### config.mk
export PLATFORM = asap7
export DESIGN_NAME = traffic_gen_engine_flat
export DESIGN_NICKNAME = d
export VERILOG_FILES = /design/src/rtl/traffic_gen_engine_if.sv /design/src/rtl/traffic_gen_engine.sv /design/src/flat_wrapper.sv
export SDC_FILE = /design/constraint.sdc
export NUM_CORES = 1
export LEC_CHECK = 0
export ABC_AREA = 1
export BUFFER_PORTS_ARGS = -buffer_cell BUFx2_ASAP7_75t_R
export CAP_MARGIN = 20
export CORE_ASPECT_RATIO = 0.75
export CORE_MARGIN = 0.5
export CORE_UTILIZATION = 45
export CORNER = TC
export CTS_CLUSTER_SIZE = 24
export DETAILED_ROUTE_END_ITERATION = 10
export PLACE_DENSITY = 0.67
export SYNTH_ARGS = -nofsm -noshare
export SYNTH_HDL_FRONTEND = slang
export SYNTH_SLANG_ARGS = --single-unit
### constraint.sdc
# times in ps, capacitances in fF
create_clock -name clk_i -period 440 [get_ports clk_i]
set_clock_uncertainty 15 [all_clocks]
set_input_delay 22 -clock clk_i [delete_from_list [all_inputs] [get_ports clk_i]]
set_output_delay 22 -clock clk_i [all_outputs]
set_load 3 [all_outputs]
### src/rtl/traffic_gen_engine_if.sv
// Word stream bundle shared between the traffic generator engine and the
// streamer. A word moves when valid and ready are both high on a clock edge.
//   data  : stream word
//   strb  : byte strobes (DATA_WIDTH/8 bits)
//   valid : producer has a word on data/strb
//   ready : consumer accepts the word this cycle
// Modports: source/master drive valid/data/strb; sink/slave drive ready.
interface hwpe_stream_intf_stream #(
  parameter int DATA_WIDTH = 32
);
  logic                    valid;
  logic                    ready;
  logic [DATA_WIDTH-1:0]   data;
  logic [DATA_WIDTH/8-1:0] strb;

  modport source (output valid, output data, output strb, input ready);
  modport sink   (input valid, input data, input strb, output ready);
  modport master (output valid, output data, output strb, input ready);
  modport slave  (input valid, input data, input strb, output ready);
endinterface

### src/rtl/traffic_gen_engine.sv
// Datapath engine of the traffic generator. Consumes words from r_reqs,
// applies a per-job transform (pass / xor key / add key / rotate-left) and
// emits them on w_reqs through a single output register (1 cycle latency,
// 1 word/cycle throughput). A job is len_i words started from IDLE.
//   clk_i, rst_ni : clock, asynchronous active-low reset
//   enable_i      : low stalls the engine (state held)
//   clear_i       : synchronous clear back to reset values
//   r_reqs        : input word stream (sink)
//   w_reqs        : output word stream (source), strb always all ones
//   start_i, len_i, op_i, key_i : job launch and configuration
//   busy_o, done_o, cnt_o, checksum_o : job status
module traffic_gen_engine #(
  parameter int LEN_WIDTH  = 16,
  parameter int DATA_WIDTH = 32
) (
  input  logic                  clk_i,
  input  logic                  rst_ni,
  input  logic                  enable_i,
  input  logic                  clear_i,
  hwpe_stream_intf_stream.sink   r_reqs,
  hwpe_stream_intf_stream.source w_reqs,
  input  logic                  start_i,
  input  logic [LEN_WIDTH-1:0]  len_i,
  input  logic [1:0]            op_i,
  input  logic [31:0]           key_i,
  output logic                  busy_o,
  output logic                  done_o,
  output logic [LEN_WIDTH-1:0]  cnt_o,
  output logic [31:0]           checksum_o
);

  typedef enum logic [1:0] {IDLE, RUN, DONE} state_t;

  state_t                 state_q, state_d;
  logic [LEN_WIDTH-1:0]   len_q, in_cnt_q, cnt_q;
  logic [1:0]             op_q;
  logic [31:0]            key_q;
  logic [31:0]            csum_q;
  logic [DATA_WIDTH-1:0]  data_p1;
  logic                   vld_p1;

  logic                   r_ready, in_hs, out_hs, last_out, start_ok;
  logic [LEN_WIDTH-1:0]   cnt_inc;
  logic                   unused_strb;

  function automatic logic [31:0] xform(input logic [1:0] op,
                                        input logic [31:0] key,
                                        input logic [31:0] d);
    logic [63:0] dd;
    logic [31:0] r;
    dd = {d, d} << key[4:0];
    unique case (op)
      2'd0:    r = d;
      2'd1:    r = d ^ key;
      2'd2:    r = d + key;
      default: r = dd[63:32];
    endcase
    return r;
  endfunction

  // Input strobes carry no meaning for the transform.
  assign unused_strb = ^r_reqs.strb;

  // Accept only while the output register is free or draining this cycle.
  assign r_ready  = (state_q == RUN) & enable_i & (in_cnt_q < len_q) &
                    (!vld_p1 | w_reqs.ready);
  assign in_hs    = r_ready & r_reqs.valid;
  // The output handshake is honoured even while stalled so a word the
  // consumer already took is never counted twice or lost.
  assign out_hs   = vld_p1 & w_reqs.ready;
  assign cnt_inc  = cnt_q + LEN_WIDTH'(1);
  assign last_out = out_hs & (cnt_inc == len_q);
  assign start_ok = (state_q == IDLE) & enable_i & start_i;

  always_comb begin
    state_d = state_q;
    unique case (state_q)
      IDLE: if (start_ok) state_d = (len_i == '0) ? DONE : RUN;
      RUN:  if (last_out) state_d = DONE;
      DONE: if (enable_i) state_d = IDLE;
      default: state_d = IDLE;
    endcase
    if (clear_i) state_d = IDLE;
  end

  always_ff @(posedge clk_i or negedge rst_ni) begin
    if (!rst_ni) state_q <= IDLE;
    else         state_q <= state_d;
  end

  always_ff @(posedge clk_i or negedge rst_ni) begin
    if (!rst_ni) begin
      len_q    <= '0;
      op_q     <= '0;
      key_q    <= '0;
      in_cnt_q <= '0;
      cnt_q    <= '0;
      csum_q   <= '0;
      data_p1  <= '0;
      vld_p1   <= 1'b0;
    end else if (clear_i) begin
      len_q    <= '0;
      op_q     <= '0;
      key_q    <= '0;
      in_cnt_q <= '0;
      cnt_q    <= '0;
      csum_q   <= '0;
      data_p1  <= '0;
      vld_p1   <= 1'b0;
    end else begin
      if (start_ok) begin
        len_q    <= len_i;
        op_q     <= op_i;
        key_q    <= key_i;
        in_cnt_q <= '0;
        cnt_q    <= '0;
        csum_q   <= '0;
      end
      // p0 -> p1: transformed input word lands in the output register
      if (in_hs) begin
        data_p1  <= xform(op_q, key_q, r_reqs.data);
        vld_p1   <= 1'b1;
        in_cnt_q <= in_cnt_q + LEN_WIDTH'(1);
      end else if (out_hs) begin
        vld_p1   <= 1'b0;
      end
      if (out_hs) begin
        cnt_q  <= cnt_inc;
        csum_q <= csum_q + data_p1;
      end
    end
  end

  assign r_reqs.ready = r_ready;
  assign w_reqs.valid = vld_p1;
  assign w_reqs.data  = data_p1;
  assign w_reqs.strb  = '1;
  assign busy_o       = (state_q != IDLE);
  assign done_o       = (state_q == DONE);
  assign cnt_o        = cnt_q;
  assign checksum_o   = csum_q;

endmodule

### src/flat_wrapper.sv
// flat-port wrapper written by rule: the top's interface ports become plain ports
module traffic_gen_engine_flat 
#(
  parameter int LEN_WIDTH  = 16,
  parameter int DATA_WIDTH = 32
)
  (clk_i, rst_ni, enable_i, clear_i, start_i, len_i, op_i, key_i, busy_o, done_o, cnt_o, checksum_o, r_reqs_valid, r_reqs_data, r_reqs_strb, r_reqs_ready, w_reqs_valid, w_reqs_data, w_reqs_strb, w_reqs_ready);
  hwpe_stream_intf_stream #(.DATA_WIDTH(DATA_WIDTH)) r_reqs_i ();
  hwpe_stream_intf_stream #(.DATA_WIDTH(DATA_WIDTH)) w_reqs_i ();
  input  logic clk_i;
  input  logic rst_ni;
  input  logic enable_i;
  input  logic clear_i;
  input  logic start_i;
  input  logic [LEN_WIDTH-1:0] len_i;
  input  logic [1:0] op_i;
  input  logic [31:0] key_i;
  output logic busy_o;
  output logic done_o;
  output logic [LEN_WIDTH-1:0] cnt_o;
  output logic [31:0] checksum_o;
  input wire logic [$bits(r_reqs_i.valid)-1:0] r_reqs_valid;
  input wire logic [$bits(r_reqs_i.data)-1:0] r_reqs_data;
  input wire logic [$bits(r_reqs_i.strb)-1:0] r_reqs_strb;
  output wire logic [$bits(r_reqs_i.ready)-1:0] r_reqs_ready;
  output wire logic [$bits(w_reqs_i.valid)-1:0] w_reqs_valid;
  output wire logic [$bits(w_reqs_i.data)-1:0] w_reqs_data;
  output wire logic [$bits(w_reqs_i.strb)-1:0] w_reqs_strb;
  input wire logic [$bits(w_reqs_i.ready)-1:0] w_reqs_ready;
  assign r_reqs_i.valid = r_reqs_valid;
  assign r_reqs_i.data = r_reqs_data;
  assign r_reqs_i.strb = r_reqs_strb;
  assign r_reqs_ready = r_reqs_i.ready;
  assign w_reqs_valid = w_reqs_i.valid;
  assign w_reqs_data = w_reqs_i.data;
  assign w_reqs_strb = w_reqs_i.strb;
  assign w_reqs_i.ready = w_reqs_ready;
  traffic_gen_engine #(.LEN_WIDTH(LEN_WIDTH), .DATA_WIDTH(DATA_WIDTH)) u_core (.clk_i(clk_i), .rst_ni(rst_ni), .enable_i(enable_i), .clear_i(clear_i), .r_reqs(r_reqs_i), .w_reqs(w_reqs_i), .start_i(start_i), .len_i(len_i), .op_i(op_i), .key_i(key_i), .busy_o(busy_o), .done_o(done_o), .cnt_o(cnt_o), .checksum_o(checksum_o));
endmodule
==> results_dict.tcl, run 1 <==
set metrics [dict create \
    fin_crit_sh 0.974 \
    area_growth_syn_to_layout_pct 22.1 \
    dr.first_iter.drc_count 391 \
    slew_violations 0 \
    ys.warnings.count 1 \
    design.final.nets 2540 \
    cts-root-buf "BUFx8_ASAP7_75t_R" \
    post_synth_top_area_share 0.254 \
    postCtsHoldBufs 260 \
    post-cts-setup-buffers 0 \
    port_buffers 172 \
    yosys-top-cells-area "DFFASRHQNx1_ASAP7_75t_R (25%), NOR2x1_ASAP7_75t_R (8.1%), OAI21x1_ASAP7_75t_R (8.1%)" \
    clkTransAtPathRegs_ps 14 \
    cts_made_buffers 17 \
    cts_htree_levels 4 \
    worst_ir_drop_vdd_v 0.00351 \
    finalWeightedCongestion 0.640 \
    start_kind "register" \
    fmax_mhz 2330 \
    global_route_wire_length_before_repair_um 9260 \
    mostFrequentLayoutCell "BUFx2_ASAP7_75t_R" \
    floorplan.die.height_um 20.2 \
    track_usage 0.139 \
    switchingPower_uw 646 \
    synth_area_per_cell_um2 0.118 \
    dp.final_hpwl_um 4840 \
    critPathRequiredTime_ps 481 \
    post-route-worst-setup-slack_ps 11.6 \
    core_um2 491 \
    initial_core_util 0.453 \
    hold_viol_final 0 \
    path_max_fanout 51 \
    dp_worst_setup_slack_ps 36.5 \
    vias_in_the_first_global_route 17083 \
    rsz0062_at_grt "no" \
    synth.lib_cells_used.distinct 44 \
    synth_seq_area_share 0.254 \
    worstMarginPinSlew_ps 223 \
    die-area_um2 540 \
    power.static_leakage_nw 228 \
    insertion_delay_ps 87 \
    max-slew-margin-rel 0.304 \
    synth_largest_area_cell "DFFASRHQNx1_ASAP7_75t_R" \
    wl_um 6180 \
    setup_total_negative_slack_ps 0 \
    power.share.sequential 0.203 \
    core.rowCount 71 \
    maxCapViolations 0 \
    dominantRegCellSynth "DFFASRHQNx1_ASAP7_75t_R" \
    finalCriticalPeriod_ps 428 \
    power.internal_uw 845 \
    dpl_cell_area_um2 245 \
    worst_slack_on_hold_paths_ps 3.97 \
    clockPowerShare 0.333 \
    resized_gates_after_cts 0 \
    mostFrequentLayoutCells "BUFx2_ASAP7_75t_R (432), INVx1_ASAP7_75t_R (283), NOR2x1_ASAP7_75t_R (206)" \
    antennaDiodeCount 0 \
    routed_wire_length_per_instance_um 2.34 \
    synth_area_um2 222 \
    cts_num_sinks 149 \
    run_status "completed" \
    drt-vias-per-instance 7.32 \
    grt_remaining_overflow 0 \
    critical_path_class "register to register" \
    worstHoldPathType "input port to register" \
    cts_buffer_depth 2 \
    via_count 19287 \
    die_w_um 26.7 \
    postSynthCellCount 1876 \
    synth.ff_latch_count 149 \
    endpoint_kind "register" \
    tritoncts "done" \
    postLayoutCellArea_um2 271 \
    i_o_pins 181 \
    drc 0 \
    power.combinational.fraction 0.463 \
    p_sw_frac 0.433 \
    critical_path_arrival_ps 470 \
    power_per_cell_area_mw_per_mm2 5500 \
    layout-drive-gt1-share 0.340 \
    antenna_violating_nets_post_route 0 \
    setup_viol_count_final 0 \
    detailedRoute.firstPassIterationCount 4 \
    grt_start_max_net_pins 79 \
    postSynth.asyncResetShare 1.00 \
    filler_cell_count 2639 \
    final_core_util 0.553 \
]
-- layout make-up --
class	instances	area [um2]	area share
Clock buffer	20	5.76	0.0212
Clock inverter	12	1.39	0.00511
Multi-Input combinational cell	1353	146	0.540
Sequential cell	149	56.5	0.208
Inverter	298	13.3	0.0490
Timing Repair Buffer	473	35.9	0.132
Tie cell	153	6.69	0.0247
Tap cell	178	5.19	0.0191
-- routing by layer --
metal  wire length [um]  part of all wire  GRT usage  vias up
M2                 2390              0.39      0.353    10566
M1                    -                 -          -     7119
M6                    0                 0          0        0
M7                    0                 0          0        -
M3                 2750              0.44      0.254     1403
M5                  167             0.027     0.0283        0
M4                  874              0.14     0.0512      199
-- synth_stat cells (8+ instances only) --
library cell and count:
AO21x1_ASAP7_75t_R 181, DFFASRHQNx1_ASAP7_75t_R 149, AOI21x1_ASAP7_75t_R 102, XNOR2x2_ASAP7_75t_R 43, AOI22x1_ASAP7_75t_R 8, OAI22x1_ASAP7_75t_R 26, XOR2x2_ASAP7_75t_R 81, BUFx2_ASAP7_75t_R 61
INVx2_ASAP7_75t_R 12, OR2x2_ASAP7_75t_R 10, AO32x1_ASAP7_75t_R 28, BUFx3_ASAP7_75t_R 9, INVx1_ASAP7_75t_R 284, NOR3x1_ASAP7_75t_R 9, AO22x2_ASAP7_75t_R 8, AO22x1_ASAP7_75t_R 62
OR3x1_ASAP7_75t_R 8, NOR2x1_ASAP7_75t_R 206, NAND2x1_ASAP7_75t_R 174, AND2x2_ASAP7_75t_R 116, OAI21x1_ASAP7_75t_R 154, OA21x2_ASAP7_75t_R 38, AND3x1_ASAP7_75t_R 43
-- metrics by stage --
| step | total power [mW] | cells |
|---|---|---|
| floorplan | 0.826 | 2028 |
| global placement | 0.936 | 2344 |
| detailed placement | 0.940 | 2344 |
| CTS | 1.48 | 2636 |
| global route | 1.54 | 2636 |
| finish | 1.49 | 2636 |
-- registers in the layout, summed over array words and instances, names as in the netlist --
| name | cells |
|---|---|
| u_core.w_reqs.valid | 1 |
| u_core.checksum_o | 32 |
| u_core.in_cnt_q | 16 |
| u_core.op_q | 2 |
| u_core.len_q | 16 |
| u_core.w_reqs.data | 32 |
| u_core.key_q | 32 |
| u_core.cnt_o | 16 |
| u_core.state_q | 2 |
-- power groups by stage --
stage | combinational (mW) | sequential [mW] | clock [mW]
after floorplan | 0.527 | 0.299 | 0
after global placement | 0.629 | 0.307 | 0
after detailed placement | 0.632 | 0.307 | 0
after CTS | 0.681 | 0.302 | 0.501
after global routing | 0.719 | 0.304 | 0.514
final | 0.691 | 0.303 | 0.497
-- critical path: stages (launching register included) --
cell and delay [ps]:
DFFASRHQNx1_ASAP7_75t_R 69, BUFx24_ASAP7_75t_R 37, NOR2x1_ASAP7_75t_R 30, AOI21x1_ASAP7_75t_R 28
INVx1_ASAP7_75t_R 17, OAI21x1_ASAP7_75t_R 18, NOR2x1_ASAP7_75t_R 15, AOI21x1_ASAP7_75t_R 27
NAND2x1_ASAP7_75t_R 17, OAI21x1_ASAP7_75t_R 18, NOR2x1_ASAP7_75t_R 20, OAI22x1_ASAP7_75t_R 25
AOI21x1_ASAP7_75t_R 18, OAI21x1_ASAP7_75t_R 14
-- worst paths after layout --
check / startpoint / end / slack, ps / cells past startpoint
max: u_core.key_q[0] / u_core.w_reqs.data[28] / 12 / 13
min: r_reqs_valid / u_core.w_reqs.data[12] / 4 / 4
max reg2reg: u_core.key_q[0] / u_core.w_reqs.data[28] / 12 / 13
min reg2reg: u_core.w_reqs.data[1] / u_core.w_reqs.data[1] / 42 / 1
max in group asynchronous: rst_ni / u_core.checksum_o[10] / 314 / 5
min in group asynchronous: rst_ni / u_core.cnt_o[7] / 5 / 5
-- logic make-up (layout without fill, tap and decap cells) --
family                   after synthesis  in the layout  share of synthesized area
AO/OA/AOI/OAI                        617            617                      0.309
AND/OR/NAND/NOR                      597            597                      0.250
buffers and inverters                373            803                     0.0864
flip-flops                           149            149                      0.254
XOR/XNOR                             133            133                     0.0966
adder cells (fa/ha/maj)                6              6                    0.00420
other                                  1            153                   0.000197
Note: power is estimated with default switching activity, not from simulation.
==> run 2: changes to the inputs <==
CORE_ASPECT_RATIO = 0.5   (was 0.75)
SKIP_LAST_GASP = 1   (was not set)
==> run 2 against run 1 <==
Sequential share of layout area is 0.089 points higher. Via count is 3.5% lower. Clock power is 4.2% higher. Combinational power is 1% lower. Register-to-register slack better by 8 ps. Wire length is 6.6% lower. Cell area is 0.42% lower. Global-route usage is 0.97 points lower. Power is 0.63% higher. Cell count is 1.6% lower.
==> results_dict.tcl, run 2 (synthesis results as in run 1) <==
set metrics [dict create \
    port_buffers 172 \
    final_core_util 0.550 \
    die-area_um2 542 \
    track_usage 0.130 \
    critical_path_arrival_ps 461 \
    tritoncts "done" \
    endpoint_kind "register" \
    path_max_fanout 39 \
    dpl.cell_count 2304 \
    power_per_cell_area_mw_per_mm2 5560 \
    vias_in_the_first_global_route 16880 \
    routed_wire_length_per_instance_um 2.22 \
    floorplan.die.height_um 16.7 \
    antennaDiodeCount 0 \
    run_status "completed" \
    critPathRequiredTime_ps 480 \
    drt-vias-per-instance 7.17 \
    finalWeightedCongestion 0.623 \
    dr.first_iter.drc_count 353 \
    dp.final_hpwl_um 4470 \
    start_kind "register" \
    wl_um 5770 \
    cts_made_buffers 17 \
    i_o_pins 181 \
    post-cts-setup-buffers 0 \
    max-slew-margin-rel 0.406 \
    design.final.nets 2531 \
    cts-root-buf "BUFx8_ASAP7_75t_R" \
    cp-startpoint "u_core.key_q[0]" \
    reg2reg_depth 13 \
    detailedRoute.firstPassIterationCount 4 \
    core.rowCount 58 \
    layout-drive-gt1-share 0.338 \
    finalCriticalPeriod_ps 421 \
    power.static_leakage_nw 227 \
    clkTransAtPathRegs_ps 15 \
    initial_core_util 0.452 \
    cts_htree_levels 4 \
    mostFrequentLayoutCells "BUFx2_ASAP7_75t_R (430), INVx1_ASAP7_75t_R (283), NOR2x1_ASAP7_75t_R (206)" \
    start_of_the_worst_register_to_register_path "u_core.key_q[0]" \
    grt_start_max_net_pins 65 \
    global_route_wire_length_before_repair_um 8810 \
    die_w_um 32.4 \
    insertion_delay_ps 82 \
    worstHoldPathType "input port to asynchronous set/reset pin" \
    fin_crit_sh 0.956 \
    finish.cell_count_without_fillers 2595 \
    antenna_violating_nets_post_route 0 \
    setup_viol_count_final 0 \
    fmax_mhz 2380 \
    grt_remaining_overflow 0 \
    setup_total_negative_slack_ps 0 \
    core_um2 491 \
    hold_viol_final 0 \
    worstMarginPinSlew_ps 190 \
    maxCapViolations 0 \
    critical_path_class "register to register" \
    rsz0062_at_grt "no" \
    cts_buffer_depth 2 \
    area_growth_syn_to_layout_pct 21.5 \
    mostFrequentLayoutCell "BUFx2_ASAP7_75t_R" \
    worst_ir_drop_vdd_v 0.00322 \
    via_count 18615 \
    cts_num_sinks 149 \
    drc 0 \
    slew_violations 0 \
]
[run 2: timing repair]
action | in CTS | in global routing
hold endpoints to repair | 126 | 0
resized for setup | 0 | 0
hold buffers | 259 | 0
[run 2: path summary, 6_finish.rpt]
| kind | endpoint | slack, ps |
|---|---|---|
| min in group clk_i | u_core.w_reqs.data[5] | 4 |
| worst min-delay path | u_core.w_reqs.data[26] | 3 |
| worst min register to register | u_core.checksum_o[1] | 42 |
| worst max register to register | u_core.w_reqs.data[30] | 19 |
| worst max-delay path | u_core.w_reqs.data[30] | 19 |
| max in group asynchronous | u_core.w_reqs.data[16] | 322 |
[run 2: cell type report]
type | count | area [um2]
flip-flops and latches | 149 | 56.5
inverters | 298 | 13.3
repair buffers | 464 | 35.0
multi-input cells | 1353 | 146
clock buffers | 20 | 5.92
fillers | 2735 | 221
tie cells | 153 | 6.69
clock inverters | 12 | 1.95
well taps | 146 | 4.26
[run 2: power breakdown]
group          total, mW  internal, mW  switching, mW
Sequential         0.301         0.269         0.0321
Clock              0.518         0.303          0.215
Combinational      0.682         0.281          0.401
Total               1.50         0.853          0.648
[run 2: worst max-delay path, stage by stage (launching register included)]
cell and delay (ps):
DFFASRHQNx1_ASAP7_75t_R 69, BUFx6f_ASAP7_75t_R 37, NOR2x1_ASAP7_75t_R 31, AOI21x1_ASAP7_75t_R 26, INVx1_ASAP7_75t_R 16, OAI21x1_ASAP7_75t_R 22, AND2x2_ASAP7_75t_R 28, AO21x1_ASAP7_75t_R 22
NAND2x1_ASAP7_75t_R 12, NAND2x1_ASAP7_75t_R 24, OAI21x1_ASAP7_75t_R 16, OAI22x1_ASAP7_75t_R 19, AOI21x1_ASAP7_75t_R 16, OAI21x1_ASAP7_75t_R 13
[run 2: per-layer routing]
layer,vias up,routed length (um),global-route usage
M2,10241,2170,0.303
M1,7102,-,-
M5,2,153,0.0257
M7,-,0,0
M3,1072,2920,0.274
M6,0,0,0
M4,198,528,0.0269
[run 2: metrics by stage]
stage / hold WS (ps) / cell area [um2] / total power, mW / setup slack, ps
floorplan: -14.2 / 229 / 0.826 / 54.6
global placement: 30.1 / 243 / 0.933 / 40.3
detailed placement: 30.4 / 243 / 0.936 / 39.4
CTS: 0.593 / 270 / 1.50 / 33.1
global route: 1.88 / 270 / 1.55 / 10.1
finish: 2.61 / 270 / 1.50 / 19.3
==> run 3: changes to the inputs <==
BUFFER_PORTS_ARGS = not set   (was -buffer_cell BUFx2_ASAP7_75t_R)
DONT_BUFFER_PORTS = 1   (was not set)
PLACE_DENSITY = 0.64   (was 0.67)
==> run 3 against run 2 <==
Via count is 0.84% lower. Die area unchanged. Critical path depth up 3. Largest power group unchanged. Cell area down 1.4%. Power up 0.10%. Wire length up 2.4%. Sequential cell count is the same. First-iteration DRC count shrank 2.8%. Non-clock buffer count decreased by 52. Cell count is 2.0% lower. Utilization is 0.74 points lower.
==> results_dict.tcl, run 3 (synthesis results as in run 1) <==
set metrics [dict create \
    clockPowerShare 0.334 \
    worstHoldPathType "input port to register" \
    core_um2 491 \
    slew_violations 0 \
    start_kind "register" \
    critPathRequiredTime_ps 483 \
    cts_made_buffers 17 \
    tritoncts "done" \
    fmax_mhz 2340 \
    clkTransAtPathRegs_ps 14 \
    critical_path_arrival_ps 470 \
    switchingPower_uw 633 \
    drt-vias-per-instance 7.26 \
    fin_crit_sh 0.971 \
    initial_core_util 0.452 \
    area_growth_syn_to_layout_pct 19.9 \
    rsz0062_at_grt "yes" \
    design.final.nets 2479 \
    vias_in_the_first_global_route 16436 \
    cts_htree_levels 4 \
    mostFrequentLayoutCells "BUFx2_ASAP7_75t_R (371), INVx1_ASAP7_75t_R (283), NOR2x1_ASAP7_75t_R (206)" \
    dp_worst_setup_slack_ps 38.9 \
    track_usage 0.132 \
    grt_start_max_net_pins 125 \
    power.static_leakage_nw 223 \
    via_count 18458 \
    critical_path_class "register to register" \
    insertion_delay_ps 82 \
    power.combinational.fraction 0.466 \
    p_sw_frac 0.421 \
    post-route-worst-setup-slack_ps 12.7 \
    wl_um 5910 \
    detailedRoute.firstPassIterationCount 4 \
    filler_cell_count 2799 \
    floorplan.die.height_um 16.7 \
    path_max_fanout 27 \
    drc 0 \
    cts_buffer_depth 2 \
    final-seq-area_um2 56.5 \
    finalWeightedCongestion 0.618 \
    endpoint_kind "register" \
    grt_remaining_overflow 0 \
    setup_total_negative_slack_ps 0 \
    port_buffers 0 \
    cts-root-buf "BUFx8_ASAP7_75t_R" \
    layout-drive-gt1-share 0.323 \
    cts_num_sinks 149 \
    mostFrequentLayoutCell "BUFx2_ASAP7_75t_R" \
    global_route_wire_length_before_repair_um 8890 \
    routed_wire_length_per_instance_um 2.32 \
    run_status "completed" \
    power.share.sequential 0.200 \
    max-slew-margin-rel 0.390 \
    hold_viol_final 0 \
    multiInputGateArea_um2 146 \
    setup_viol_count_final 0 \
    power_per_cell_area_mw_per_mm2 5640 \
    worstMarginPinSlew_ps 195 \
    i_o_pins 181 \
    die-area_um2 542 \
    antennaDiodeCount 0 \
    antenna_violating_nets_post_route 0 \
    maxCapViolations 0 \
    die_w_um 32.4 \
    worst_ir_drop_vdd_v 0.00285 \
    finalCriticalPeriod_ps 427 \
    core.rowCount 58 \
    power.internal_uw 870 \
    dp.final_hpwl_um 4440 \
    dr.first_iter.drc_count 343 \
]
==> run 3: power by group through the flow <==
stage / Clock, mW / Combinational (mW) / Sequential (mW)
floorplan: 0 / 0.527 / 0.299
global placement: 0 / 0.589 / 0.306
detailed placement: 0 / 0.591 / 0.306
CTS: 0.505 / 0.685 / 0.301
global route: 0.519 / 0.730 / 0.302
finish: 0.502 / 0.700 / 0.300
==> run 3: area by class of cell <==
cell class                      instances  share of cell area
Multi-Input combinational cell       1353               0.550
Sequential cell                       149               0.212
Timing Repair Buffer                  412               0.119
Tap cell                              146              0.0160
Inverter                              298              0.0499
Clock buffer                           23              0.0233
Clock inverter                          8             0.00443
Tie cell                              153              0.0251
==> run 3: per-stage QoR <==
step / area [um2] / util / power, mW / instances / hold WS, ps
after floorplan: 229 / - / 0.826 / 2028 / -14.2
after global placement: 231 / 0.470 / 0.895 / 2135 / -11.8
after detailed placement: 231 / 0.470 / 0.898 / 2135 / -12.1
after CTS: 265 / 0.540 / 1.49 / 2535 / 0.0796
after global routing: 266 / 0.542 / 1.55 / 2542 / 0.421
final: 266 / 0.542 / 1.50 / 2542 / 4.82
==> run 3: metal layers <==
metal	wire, um	track usage	up-vias
M2	2210	0.318	10143
M6	0	0	0
M7	0	0	-
M1	-	-	6998
M4	587	0.0255	202
M5	190	0.0267	0
M3	2920	0.272	1115
==> run 3: critical path, stage by stage (launching register included) <==
cell and delay (ps):
DFFASRHQNx1_ASAP7_75t_R 58, BUFx6f_ASAP7_75t_R 23, BUFx10_ASAP7_75t_R 27, NOR2x1_ASAP7_75t_R 23, AOI21x1_ASAP7_75t_R 23, INVx1_ASAP7_75t_R 14
OAI21x1_ASAP7_75t_R 21, AND2x2_ASAP7_75t_R 28, AO21x1_ASAP7_75t_R 23, NAND2x1_ASAP7_75t_R 13, NAND2x1_ASAP7_75t_R 25, OAI21x1_ASAP7_75t_R 15
OAI22x1_ASAP7_75t_R 15, BUFx2_ASAP7_75t_R 25, AOI21x1_ASAP7_75t_R 9, BUFx2_ASAP7_75t_R 21, OAI21x1_ASAP7_75t_R 11
==> run 3: timing repair <==
item,4_1_cts,5_1_grt
endpoints found under the hold margin,281,14
setup buffers,0,3
hold buffers,369,2
endpoints found under the setup margin,0,3
==> run 3: worst paths after layout <==
check | from | end | slack, ps | cells after the start
max reg2reg | u_core.key_q[0] | u_core.w_reqs.data[30] | 13 | 16
min reg2reg | u_core.checksum_o[1] | u_core.checksum_o[1] | 41 | 1
min in group asynchronous | rst_ni | u_core.key_q[16] | 13 | 6
max | u_core.key_q[0] | u_core.w_reqs.data[30] | 13 | 16
min | r_reqs_data[6] | u_core.w_reqs.data[6] | 5 | 6
max in group asynchronous | rst_ni | u_core.in_cnt_q[5] | 245 | 7
